==> src/rtl/uart_arb_pkg.sv <==
// Shared types and defaults for the UART command arbiter: FSM encoding, widths, R/W flag location.
// No logic here; latency/backpressure live in the modules that import it.
package uart_arb_pkg;

  localparam int DEF_NUM_REQ        = 4;
  localparam int DEF_CMD_WIDTH      = 16;
  localparam int DEF_CMD_DATA_WIDTH = 8;

  // The R/W flag is the command MSB: 1 = write, 0 = read.
  localparam int RW_FLAG_POS = DEF_CMD_WIDTH - 1;

  typedef enum logic [2:0] {
    ST_IDLE      = 3'd0,
    ST_ISSUE     = 3'd1,
    ST_WAIT_DROP = 3'd2,
    ST_WAIT_DONE = 3'd3,
    ST_RESP      = 3'd4
  } arb_state_e;

  function automatic int rw_flag_pos(input int cmd_width);
    return cmd_width - 1;
  endfunction

endpackage

==> src/rtl/uart_cmd_arbiter_if.sv <==
// Bundles requester-side and engine-side signals of the arbiter.
// slave = arbiter view, master = environment (requesters + engine) view.
interface uart_cmd_arbiter_if
  import uart_arb_pkg::*;
#(
  parameter int NUM_REQ        = DEF_NUM_REQ,
  parameter int CMD_WIDTH      = DEF_CMD_WIDTH,
  parameter int CMD_DATA_WIDTH = DEF_CMD_DATA_WIDTH,
  parameter int IDX_W          = $clog2(NUM_REQ)
);

  logic [NUM_REQ-1:0]           req_valid;
  logic [NUM_REQ*CMD_WIDTH-1:0] req_data;
  logic [NUM_REQ-1:0]           req_ready;
  logic [NUM_REQ-1:0]           rsp_valid;
  logic [CMD_DATA_WIDTH-1:0]    rsp_data;
  logic                         rsp_err;
  logic                         uart_cmd_valid;
  logic [CMD_WIDTH-1:0]         uart_cmd_data;
  logic                         uart_cmd_ready;
  logic                         uart_read_valid;
  logic [CMD_DATA_WIDTH-1:0]    uart_read_data;
  logic [IDX_W-1:0]             owner;
  logic                         busy;

  modport slave (
    input  req_valid, req_data, uart_cmd_ready, uart_read_valid, uart_read_data,
    output req_ready, rsp_valid, rsp_data, rsp_err, uart_cmd_valid, uart_cmd_data,
           owner, busy
  );

  modport master (
    output req_valid, req_data, uart_cmd_ready, uart_read_valid, uart_read_data,
    input  req_ready, rsp_valid, rsp_data, rsp_err, uart_cmd_valid, uart_cmd_data,
           owner, busy
  );

endinterface

==> src/rtl/rr_arbiter.sv <==
// Combinational round-robin pick: first active request at or after ptr, wrapping.
// Zero latency; no state, so no backpressure of its own.
module rr_arbiter #(
  parameter int NUM_REQ = 4,
  parameter int IDX_W   = $clog2(NUM_REQ)
) (
  input  logic [NUM_REQ-1:0] req,
  input  logic [IDX_W-1:0]   ptr,
  output logic [NUM_REQ-1:0] gnt,
  output logic [IDX_W-1:0]   gnt_idx
);

  logic w_found;

  always_comb begin
    gnt     = '0;
    gnt_idx = '0;
    w_found = 1'b0;
    // k is the distance from ptr; the first hit in distance order wins.
    for (int k = 0; k < NUM_REQ; k++) begin
      for (int i = 0; i < NUM_REQ; i++) begin
        if (!w_found && req[i] && (i == ((int'(ptr) + k) % NUM_REQ))) begin
          w_found = 1'b1;
          gnt[i]  = 1'b1;
          gnt_idx = IDX_W'(i);
        end
      end
    end
  end

endmodule

==> src/rtl/uart_cmd_arbiter.sv <==
// Shares one UART command engine among NUM_REQ requesters, one command in flight at a time.
// Grant -> engine valid 1 cycle; response 1 cycle after engine ready returns; requesters wait via req_ready.
module uart_cmd_arbiter
  import uart_arb_pkg::*;
#(
  parameter int NUM_REQ        = DEF_NUM_REQ,
  parameter int CMD_WIDTH      = DEF_CMD_WIDTH,
  parameter int CMD_DATA_WIDTH = DEF_CMD_DATA_WIDTH,
  parameter int IDX_W          = $clog2(NUM_REQ)
) (
  input  logic             clk,
  input  logic             rst_n,
  uart_cmd_arbiter_if.slave bus
);

  localparam int RW_BIT = rw_flag_pos(CMD_WIDTH);

  arb_state_e                r_state;
  arb_state_e                w_state_nxt;
  logic [CMD_WIDTH-1:0]      r_cmd_q;
  logic [CMD_DATA_WIDTH-1:0] r_rd_q;
  logic                      r_rd_got;
  logic [IDX_W-1:0]          r_owner;
  logic [IDX_W-1:0]          r_rr_ptr;

  logic [NUM_REQ-1:0]        w_gnt;
  logic [IDX_W-1:0]          w_gnt_idx;
  logic [IDX_W-1:0]          w_ptr_nxt;
  logic [CMD_WIDTH-1:0]      w_sel_cmd;
  logic                      w_grant;
  logic                      w_is_write;

  rr_arbiter #(
    .NUM_REQ (NUM_REQ),
    .IDX_W   (IDX_W)
  ) u_rr_arbiter (
    .req     (bus.req_valid),
    .ptr     (r_rr_ptr),
    .gnt     (w_gnt),
    .gnt_idx (w_gnt_idx)
  );

  always_comb begin
    w_sel_cmd = '0;
    for (int i = 0; i < NUM_REQ; i++) begin
      if (w_gnt[i]) w_sel_cmd = bus.req_data[i*CMD_WIDTH +: CMD_WIDTH];
    end
  end

  // rst_n gating keeps req_ready at its reset value while reset is held.
  assign w_grant    = rst_n && (r_state == ST_IDLE) && (|w_gnt);
  assign w_ptr_nxt  = (w_gnt_idx == IDX_W'(NUM_REQ - 1)) ? '0 : w_gnt_idx + IDX_W'(1);
  assign w_is_write = r_cmd_q[RW_BIT];

  always_ff @(posedge clk or negedge rst_n) begin
    if (!rst_n) r_state <= ST_IDLE;
    else        r_state <= w_state_nxt;
  end

  always_comb begin
    w_state_nxt = r_state;
    case (r_state)
      ST_IDLE:      if (|bus.req_valid)      w_state_nxt = ST_ISSUE;
      ST_ISSUE:     if (bus.uart_cmd_ready)  w_state_nxt = ST_WAIT_DROP;
      ST_WAIT_DROP: if (!bus.uart_cmd_ready) w_state_nxt = ST_WAIT_DONE;
      ST_WAIT_DONE: if (bus.uart_cmd_ready)  w_state_nxt = ST_RESP;
      ST_RESP:                               w_state_nxt = ST_IDLE;
      default:                               w_state_nxt = ST_IDLE;
    endcase
  end

  always_ff @(posedge clk or negedge rst_n) begin
    if (!rst_n) begin
      r_cmd_q  <= '0;
      r_rd_q   <= '0;
      r_rd_got <= 1'b0;
      r_owner  <= '0;
      r_rr_ptr <= '0;
    end else begin
      if (w_grant) begin
        r_cmd_q  <= w_sel_cmd;
        r_owner  <= w_gnt_idx;
        r_rr_ptr <= w_ptr_nxt;
        r_rd_got <= 1'b0;
      end
      if ((r_state == ST_WAIT_DONE) && bus.uart_read_valid) begin
        r_rd_q   <= bus.uart_read_data;
        r_rd_got <= 1'b1;
      end
    end
  end

  always_comb begin
    bus.req_ready = w_grant ? w_gnt : '0;
    bus.rsp_valid = '0;
    for (int i = 0; i < NUM_REQ; i++) begin
      bus.rsp_valid[i] = (r_state == ST_RESP) && (r_owner == IDX_W'(i));
    end
    bus.rsp_data       = '0;
    bus.rsp_err        = 1'b0;
    // A read with no captured data means the engine dropped it on parity.
    if ((r_state == ST_RESP) && !w_is_write) begin
      bus.rsp_data = r_rd_q;
      bus.rsp_err  = ~r_rd_got;
    end
    bus.uart_cmd_valid = (r_state == ST_ISSUE);
    bus.uart_cmd_data  = r_cmd_q;
    bus.owner          = r_owner;
    bus.busy           = (r_state != ST_IDLE);
  end

endmodule

==> src/flat_wrapper.sv <==
// flat-port wrapper written by rule: the top's interface ports become plain ports
module uart_cmd_arbiter_flat import uart_arb_pkg::*;
#(
  parameter int NUM_REQ        = DEF_NUM_REQ,
  parameter int CMD_WIDTH      = DEF_CMD_WIDTH,
  parameter int CMD_DATA_WIDTH = DEF_CMD_DATA_WIDTH,
  parameter int IDX_W          = $clog2(NUM_REQ)
)
  (clk, rst_n, bus_req_valid, bus_req_data, bus_uart_cmd_ready, bus_uart_read_valid, bus_uart_read_data, bus_req_ready, bus_rsp_valid, bus_rsp_data, bus_rsp_err, bus_uart_cmd_valid, bus_uart_cmd_data, bus_owner, bus_busy);
  uart_cmd_arbiter_if #(.NUM_REQ(NUM_REQ), .CMD_WIDTH(CMD_WIDTH), .CMD_DATA_WIDTH(CMD_DATA_WIDTH), .IDX_W(IDX_W)) bus_i ();
  input  logic clk;
  input  logic rst_n;
  input wire logic [$bits(bus_i.req_valid)-1:0] bus_req_valid;
  input wire logic [$bits(bus_i.req_data)-1:0] bus_req_data;
  input wire logic [$bits(bus_i.uart_cmd_ready)-1:0] bus_uart_cmd_ready;
  input wire logic [$bits(bus_i.uart_read_valid)-1:0] bus_uart_read_valid;
  input wire logic [$bits(bus_i.uart_read_data)-1:0] bus_uart_read_data;
  output wire logic [$bits(bus_i.req_ready)-1:0] bus_req_ready;
  output wire logic [$bits(bus_i.rsp_valid)-1:0] bus_rsp_valid;
  output wire logic [$bits(bus_i.rsp_data)-1:0] bus_rsp_data;
  output wire logic [$bits(bus_i.rsp_err)-1:0] bus_rsp_err;
  output wire logic [$bits(bus_i.uart_cmd_valid)-1:0] bus_uart_cmd_valid;
  output wire logic [$bits(bus_i.uart_cmd_data)-1:0] bus_uart_cmd_data;
  output wire logic [$bits(bus_i.owner)-1:0] bus_owner;
  output wire logic [$bits(bus_i.busy)-1:0] bus_busy;
  assign bus_i.req_valid = bus_req_valid;
  assign bus_i.req_data = bus_req_data;
  assign bus_i.uart_cmd_ready = bus_uart_cmd_ready;
  assign bus_i.uart_read_valid = bus_uart_read_valid;
  assign bus_i.uart_read_data = bus_uart_read_data;
  assign bus_req_ready = bus_i.req_ready;
  assign bus_rsp_valid = bus_i.rsp_valid;
  assign bus_rsp_data = bus_i.rsp_data;
  assign bus_rsp_err = bus_i.rsp_err;
  assign bus_uart_cmd_valid = bus_i.uart_cmd_valid;
  assign bus_uart_cmd_data = bus_i.uart_cmd_data;
  assign bus_owner = bus_i.owner;
  assign bus_busy = bus_i.busy;
  uart_cmd_arbiter #(.NUM_REQ(NUM_REQ), .CMD_WIDTH(CMD_WIDTH), .CMD_DATA_WIDTH(CMD_DATA_WIDTH), .IDX_W(IDX_W)) u_core (.clk(clk), .rst_n(rst_n), .bus(bus_i));
endmodule
==> config.mk <==
export PLATFORM = ihp-sg13g2
export DESIGN_NAME = uart_cmd_arbiter_flat
export DESIGN_NICKNAME = d
export VERILOG_FILES = /design/src/rtl/uart_arb_pkg.sv /design/src/rtl/uart_cmd_arbiter_if.sv /design/src/rtl/rr_arbiter.sv /design/src/rtl/uart_cmd_arbiter.sv /design/src/flat_wrapper.sv
export SDC_FILE = /design/constraint.sdc
export NUM_CORES = 1
export LEC_CHECK = 0
export ABC_AREA = 1
export ABC_CLOCK_PERIOD_IN_PS = 1800
export BUFFER_PORTS_ARGS = -buffer_cell sg13g2_buf_2
export CORE_ASPECT_RATIO = 1.4
export CORE_MARGIN = 22
export CORE_UTILIZATION = 43
export DETAILED_ROUTE_END_ITERATION = 10
export GPL_TIMING_DRIVEN = 0
export PLACE_DENSITY = 0.75
export SETUP_SLACK_MARGIN = 0.3
export SYNTH_ARGS = -nofsm -noshare
export SYNTH_HDL_FRONTEND = slang
export SYNTH_SLANG_ARGS = --single-unit
export TNS_END_PERCENT = 30
==> constraint.sdc <==
create_clock -name clk -period 1.8 [get_ports clk]
set_input_delay 0.09 -clock clk [delete_from_list [all_inputs] [get_ports clk]]
set_output_delay 0.09 -clock clk [all_outputs]
set_load 0.01 [all_outputs]
==> results.txt, run 1 <==
outcome -> complete, but fails checks
violated checks -> negative setup slack
worst setup path start -> u_core.r_rr_ptr[0]$_DFFE_PN0P_
min Tclk post-route -> 2160 ps
cell mode on critical path -> nand2_2
row count -> 29
startpoint type of the worst setup path -> flop
drt via density -> 5.55
r2r setup slk -> -360 ps
synth unique cells -> 29
final cell count without fillers -> 486
GP Congestion -> 0.589
antenna cell count -> 0
worst vdd ir -> 9630 uV
CTS Sinks -> 32
PD cells -> 751 nW/um2
largest stage delay on the critical path -> 250 ps
Syn Area/Cell -> 13.6 um2
Routed WL -> 12.8 mm
Arr. time, crit path -> 2260 ps
Core Area -> 8630 um2
max-fanout violation count -> 0
largest net degree at the start of global routing -> 9
Setup Viol. Count Final -> 28
post-route ant nets -> 0
sequential share of the synthesized area -> 0.415
htree depth -> 3
Yosys reg bits -> 32
DR WL/cell -> 26.4 um
PortBufs -> 116
Syn Nets -> 358
I/O pins -> 117
Final Cycle Share -> 1.20
Worst Skew -> 5.98 ps
remaining global-route overflow -> 0
clock tree buffer depth -> 2
Die Height -> 155 um
clock-pin transition on the worst setup and hold timing paths -> 40 ps
R2R Path End -> u_core.bus.uart_cmd_data[10]$_DFFE_PN0P_
Max Clk Rate -> 0.463 GHz
first-pass GRT wire length -> 18.8 mm
max-cap viol count -> 0
CP Capture Point -> u_core.bus.uart_cmd_data[10]$_DFFE_PN0P_
worst min path class -> primary input to flop
post-synthesis cell area -> 3770 um2
Worst Tran Pin Value -> 297 ps
Synth warnings -> 1
R2R Path Start -> u_core.r_rr_ptr[0]$_DFFE_PN0P_
DR iter-0 viols -> 226
share of cells above drive strength 1 -> 0.385
Setup TNS Final -> -8210 ps
r2r worst-path depth -> 25
Net count, final -> 562
die area -> 19,100 um2
slowest CP cell -> dfrbpq_2
number of global-route vias before repair -> 2,598
Fin. Hold Viols -> 0
Slew HR -> 0.882
final worst slack -> -358 ps
Num CTS Buffers -> 9
area grow syn2layout -> 54.2%
max-slew violations -> 0
Post-Route Utilization -> 0.675
gr usage total -> 0.0921
required time of the worst setup path -> 1910 ps
fillers -> 452
P_leak -> 217 nW
Starting Density -> 0.437
die width -> 123 um
Hold Path Cell Cnt -> 2
detailed-placement wirelength estimate -> 9.38 mm
via count -> 2,699
Min Hold Slack -> 60.9 ps
Worst-Skew Late Latency -> 220 ps
Crit Path Max Fanout -> 7
Root Driver -> buf_4
CTS tree -> built
RSZ-0062 raised after global routing -> yes
Setup crit end kind -> flop
tap cell count -> 0
Mapped Cells -> 278
Setup CP Type -> flop to flop
Post-Place Cells -> 412
initial antenna violation count -> 0
1st-pass router iterations -> 4
DRC -> 0
-- metrics by stage --
stage	area (um2)	total power [mW]	setup slack [ps]
floorplan	3780	2.72	148
global placement	4830	3.23	-104
detailed placement	4960	3.36	-983
CTS	5730	4.23	-168
global route	5820	4.66	-469
finish	5820	4.37	-358
-- layout by cell type, fill, tap and decap left out, types with 2 or more instances in the layout --
| cell | Yosys | layout |
|---|---|---|
| buf_8 | 1 | 4 |
| inv_2 | 1 | 2 |
| dfrbpq_2 | 0 | 2 |
| nor3_1 | 3 | 2 |
| nor2_2 | 3 | 4 |
| nand2_1 | 87 | 79 |
| nand3_1 | 30 | 30 |
| mux2_1 | 8 | 8 |
| o21ai_1 | 5 | 5 |
| buf_4 | 1 | 15 |
| inv_1 | 17 | 16 |
| a21oi_1 | 2 | 2 |
| nor2b_1 | 12 | 12 |
| nor2_1 | 21 | 20 |
| nor3_2 | 2 | 3 |
| nand2_2 | 14 | 22 |
| a22oi_1 | 16 | 16 |
| buf_16 | 1 | 4 |
| nand4_1 | 5 | 5 |
| dfrbpq_1 | 32 | 30 |
| buf_1 | 4 | 67 |
| nand2b_1 | 4 | 4 |
| buf_2 | 2 | 127 |
-- synth_stat cells --
cell type / number / area share
buf_16: 1 / 0.012
nand2_2: 14 / 0.040
nor2b_1: 12 / 0.029
nand2_1: 87 / 0.17
nor2b_2: 1 / 0.0034
nor3_1: 3 / 0.0072
nor2_2: 3 / 0.0087
inv_8: 1 / 0.0048
a21oi_1: 2 / 0.0048
o21ai_1: 5 / 0.012
inv_4: 1 / 0.0029
nor2_1: 21 / 0.040
nand4_1: 5 / 0.014
and3_1: 1 / 0.0034
nand2b_2: 1 / 0.0038
buf_1: 4 / 0.0077
buf_2: 2 / 0.0048
a221oi_1: 1 / 0.0038
a22oi_1: 16 / 0.046
nand3_1: 30 / 0.072
inv_2: 1 / 0.0019
dfrbpq_1: 32 / 0.42
buf_4: 1 / 0.0038
nor3_2: 2 / 0.0087
inv_1: 17 / 0.025
mux2_1: 8 / 0.038
nand2b_1: 4 / 0.0096
buf_8: 1 / 0.0063
and2_1: 1 / 0.0024
-- routing by layer --
metal,share of wire,track usage,routed length (um)
Metal3,0.37,0.119,4810
Metal5,0,0,0
Metal2,0.55,0.268,7100
Metal4,0.071,0.00301,912
-- critical path: cells and delay by family (launching register included) --
kind | cells | cell delay [ps]
AND/OR/NAND/NOR | 14 | 1080
buffers and inverters | 11 | 700
flip-flops | 1 | 250
-- where the power goes --
part / internal [mW] / switching [mW] / total (mW)
clock: 0.220 / 0.186 / 0.407
sequential: 1.43 / 0.146 / 1.58
combinational: 1.18 / 1.21 / 2.39
-- sequential cells by signal, summed over array words and instances (netlist names) --
name	count
u_core.r_rd_got	1
u_core.r_state	3
u_core.bus.uart_cmd_data	16
u_core.r_rd_q	8
u_core.bus.owner	2
u_core.r_rr_ptr	2
-- worst min path at each step --
stage / start / end / slack, ps
3_3_place_gp: u_core.bus.uart_cmd_data[6]$_DFFE_PN0P_ / u_core.bus.uart_cmd_data[6]$_DFFE_PN0P_ / 280
3_5_place_dp: bus_uart_read_data[7] / u_core.r_rd_q[7]$_DFFE_PN0P_ / 280
2_1_floorplan: rst_n / u_core.bus.owner[0]$_DFFE_PN0P_ / 190
6_report: bus_uart_read_data[7] / u_core.r_rd_q[7]$_DFFE_PN0P_ / 60
5_1_grt: bus_uart_read_data[7] / u_core.r_rd_q[7]$_DFFE_PN0P_ / 30
4_1_cts: bus_uart_read_data[7] / u_core.r_rd_q[7]$_DFFE_PN0P_ / 50
-- repair_timing --
action                                  in CTS  in global routing
hold endpoints to repair                     0                  0
hold buffers                                 0                  0
endpoints found under the setup margin      28                 28
pin swaps                                   14                 10
gates resized for setup                     39                 11
setup buffers                               52                  7
-- final cells by class --
cell class,instances,area [um2],area share
clock buffer,15,174,0.0299
timing repair buffer,193,1820,0.313
inverter,20,131,0.0224
multi-input combinational,217,1990,0.341
sequential,32,1570,0.270
buffer,9,134,0.0231
-- cells by family (layout without fill, tap and decap cells) --
| kind of cell | count (synthesis) | count (layout) | share of synthesized area |
|---|---|---|---|
| flops | 32 | 32 | 0.415 |
| buf+inv | 29 | 237 | 0.0688 |
| mux | 8 | 8 | 0.0385 |
| simple gates | 185 | 185 | 0.411 |
| compound gates | 24 | 24 | 0.0667 |
Power figures use the tool's default switching activity.
==> inputs of run 2 (changes only) <==
--- a/config.mk
+++ b/config.mk
@@ -5,15 +5,14 @@
 export SDC_FILE = /design/constraint.sdc
 export NUM_CORES = 1
 export LEC_CHECK = 0
-export ABC_AREA = 1
 export ABC_CLOCK_PERIOD_IN_PS = 1800
 export BUFFER_PORTS_ARGS = -buffer_cell sg13g2_buf_2
 export CORE_ASPECT_RATIO = 1.4
 export CORE_MARGIN = 22
-export CORE_UTILIZATION = 43
+export CORE_UTILIZATION = 42
 export DETAILED_ROUTE_END_ITERATION = 10
 export GPL_TIMING_DRIVEN = 0
-export PLACE_DENSITY = 0.75
+export PLACE_DENSITY = 0.74
 export SETUP_SLACK_MARGIN = 0.3
 export SYNTH_ARGS = -nofsm -noshare
 export SYNTH_HDL_FRONTEND = slang
==> results.txt, run 2 <==
htree depth -> 3 (unchanged)
most frequent cells in the layout -> 124 x buf_2, 30 x dfrbpq_1, 23 x inv_1 (was 127 x buf_2, 79 x nand2_1, 67 x buf_1)
Setup TNS Final -> 0 ps (was -8210 ps)
share of cells above drive strength 1 -> 0.436 (was 0.385)
Largest register FFs -> 16 (unchanged)
GP Congestion -> 0.580 (was 0.589)
P_leak -> 231 nW (was 217 nW)
Setup CP Type -> flop to output port (was flop to flop)
number of global-route vias before repair -> 2,147 (was 2,598)
list of most frequent post-synthesis cells -> 32 x dfrbpq_1, 23 x inv_1, 22 x nor2_1, 21 x nand2_1 (was 87 x nand2_1, 32 x dfrbpq_1, 30 x nand3_1, 21 x nor2_1, 17 x inv_1)
outcome -> complete, no violations (was complete, but fails checks)
antenna cell count -> 0 (unchanged)
DR WL/cell -> 29.9 um (was 26.4 um)
Worst Tran Pin Value -> 238 ps (was 297 ps)
Setup Viol. Count Final -> 0 (was 28)
Syn Area/Cell -> 16.2 um2 (was 13.6 um2)
PD cells -> 614 nW/um2 (was 751 nW/um2)
startpoint type of the worst setup path -> flop (unchanged)
remaining global-route overflow -> 0 (unchanged)
Bufs and invs on worst path -> 7 (was 11)
gr usage total -> 0.0824 (was 0.0921)
tap cell count -> 0 (unchanged)
Arr. time, crit path -> 1360 ps (was 2260 ps)
Worst Skew -> 4.78 ps (was 5.98 ps)
die width -> 121 um (was 123 um)
RSZ-0062 raised after global routing -> yes (unchanged)
Post-Route Utilization -> 0.613 (was 0.675)
Num CTS Buffers -> 9 (unchanged)
post-route ant nets -> 0 (unchanged)
Synth area leaders -> dfrbpq_1 44%, a221oi_1 7.8%, a22oi_1 5.8% (was dfrbpq_1 42%, nand2_1 17%, nand3_1 7.2%)
clock-pin transition on the worst setup and hold timing paths -> 40 ps (about the same)
max-cap viol count -> 0 (unchanged)
sequential share of the synthesized area -> 0.445 (was 0.415)
PortBufs -> 116 (unchanged)
Worst path top cell family by delay -> buffers and inverters (was simple AND/OR/NAND/NOR gates)
Net count, final -> 451 (was 562)
ys flop type -> dfrbpq_1 (unchanged)
required time of the worst setup path -> 1710 ps (was 1910 ps)
Die Height -> 152 um (was 155 um)
Yosys reg bits -> 32 (unchanged)
detailed-placement wirelength estimate -> 9.22 mm (was 9.38 mm)
Crit Path Max Fanout -> 8 (was 7)
share of the synthesized area in the top cell type -> 0.445 (was 0.415)
min Tclk post-route -> 1450 ps (was 2160 ps)
largest stage delay on the critical path -> 190 ps (was 250 ps)
Root Driver -> buf_4 (unchanged)
most frequent cell after synthesis -> dfrbpq_1 (was nand2_1)
commonest non-fill, non-tap cell in the layout -> buf_2 (unchanged)
Synth warnings -> 1 (unchanged)
Max Clk Rate -> 0.691 GHz (was 0.463 GHz)
DRC -> 0 (unchanged)
Worst-Skew Late Latency -> 220 ps (about the same)
CTS tree -> built (unchanged)
area grow syn2layout -> 42.3% (was 54.2%)
via count -> 2,090 (was 2,699)
worst vdd ir -> 5720 uV (was 9630 uV)
sequence of cells on the critical path -> buf_8 -> buf_4 -> nor2b_1 -> o21ai_1 -> nor2b_2 -> buf_4 -> buf_8 -> buf_4 -> buf_8 -> and2_1 -> buf_2
max-slew violations -> 0 (unchanged)
Routed WL -> 11.0 mm (was 12.8 mm)
leading area contributor after synthesis -> dfrbpq_1 (unchanged)
Syn Nets -> 298 (was 358)
drt via density -> 5.66 (was 5.55)
largest net degree at the start of global routing -> 9 (unchanged)
Core Area -> 8180 um2 (was 8630 um2)
first-pass GRT wire length -> 15.9 mm (was 18.8 mm)
I/O pins -> 117 (unchanged)
synth unique cells -> 28 (was 29)
post-synthesis cell area -> 3530 um2 (was 3770 um2)
Power Total -> 3.08 mW (was 4.37 mW)
initial antenna violation count -> 0 (unchanged)
worst min path class -> primary input to flop (unchanged)
Starting Density -> 0.431 (was 0.437)
DR iter-0 viols -> 105 (was 226)
max-fanout violation count -> 0 (unchanged)
CTS Sinks -> 32 (unchanged)
Final Cycle Share -> 0.803 (was 1.20)
1st-pass router iterations -> 4 (unchanged)
row count -> 28 (was 29)
slowest CP cell -> dfrbpq_2 (unchanged)
clock tree buffer depth -> 2 (unchanged)
Mapped Cells -> 218 (was 278)
Setup crit end kind -> output port (was flop)
die area -> 18,500 um2 (was 19,100 um2)
Slew HR -> 0.905 (was 0.882)
Fin. Hold Viols -> 0 (unchanged)
-- run 2: worst paths after layout --
kind | startpoint | endpoint | slack (ps) | cells after the start
min in group asynchronous | rst_n | u_core.r_rd_q[7]$_DFFE_PN0P_ | 240 | 2
max in group asynchronous | rst_n | u_core.bus.uart_cmd_data[8]$_DFFE_PN0P_ | 990 | 4
worst min register to register | u_core.bus.uart_cmd_data[10]$_DFFE_PN0P_ | u_core.bus.uart_cmd_data[10]$_DFFE_PN0P_ | 300 | 2
worst max-delay path | u_core.r_rr_ptr[1]$_DFFE_PN0P_ | bus_req_ready[3] | 350 | 11
worst max register to register | u_core.r_state[2]$_DFFE_PN0P_ | u_core.bus.uart_cmd_data[15]$_DFFE_PN0P_ | 420 | 11
worst min-delay path | bus_uart_cmd_ready | u_core.r_state[2]$_DFFE_PN0P_ | 40 | 2
-- run 2: logic make-up (layout without fill, tap and decap cells) --
kind of cell           count (synthesis)  after routing  share of synthesized area
AND/OR/NAND/NOR                       79             79                      0.190
AO/OA/AOI/OAI                         58             58                      0.190
buffers and inverters                 39            190                      0.124
flip-flops                            32             32                      0.445
multiplexers                           9              9                     0.0463
XOR/XNOR                               1              1                    0.00412
-- run 2: area by class of cell --
class / instances / area [um2]
flip-flops and latches: 32 / 1570
clock buffers: 9 / 131
fillers: 460 / 3160
repair buffers: 142 / 1350
plain buffers: 16 / 318
multi-input cells: 147 / 1520
inverters: 23 / 125
-- run 2: where the power goes --
group | switching, mW | total, mW | internal, mW
sequential | 0.129 | 1.54 | 1.41
combinational | 0.543 | 1.19 | 0.649
clock | 0.164 | 0.347 | 0.182
total | 0.836 | 3.08 | 2.24
-- run 2: what timing repair did --
action                                  CTS  global route
gates cloned                              0             0
gates resized for setup                  19            10
hold buffers                              0             0
setup buffers                             2             4
pin swaps                                 0             2
endpoints found under the setup margin   22            20
-- run 2: routing by layer --
| layer | routed length [um] | track usage |
|---|---|---|
| Metal5 | 0 | 0 |
| Metal4 | 183 | 0 |
| Metal3 | 4630 | 0.117 |
| Metal2 | 6210 | 0.224 |
-- run 2: stage by stage --
step | cell area (um2) | instances | hold WS, ps | setup slack [ps]
finish | 5020 | 369 | 44.7 | 354
global route | 5020 | 369 | 29.5 | 261
global placement | 4580 | 334 | 270 | 504
CTS | 4930 | 365 | 41.9 | 278
detailed placement | 4720 | 354 | 273 | -127
floorplan | 3530 | 218 | 186 | 818
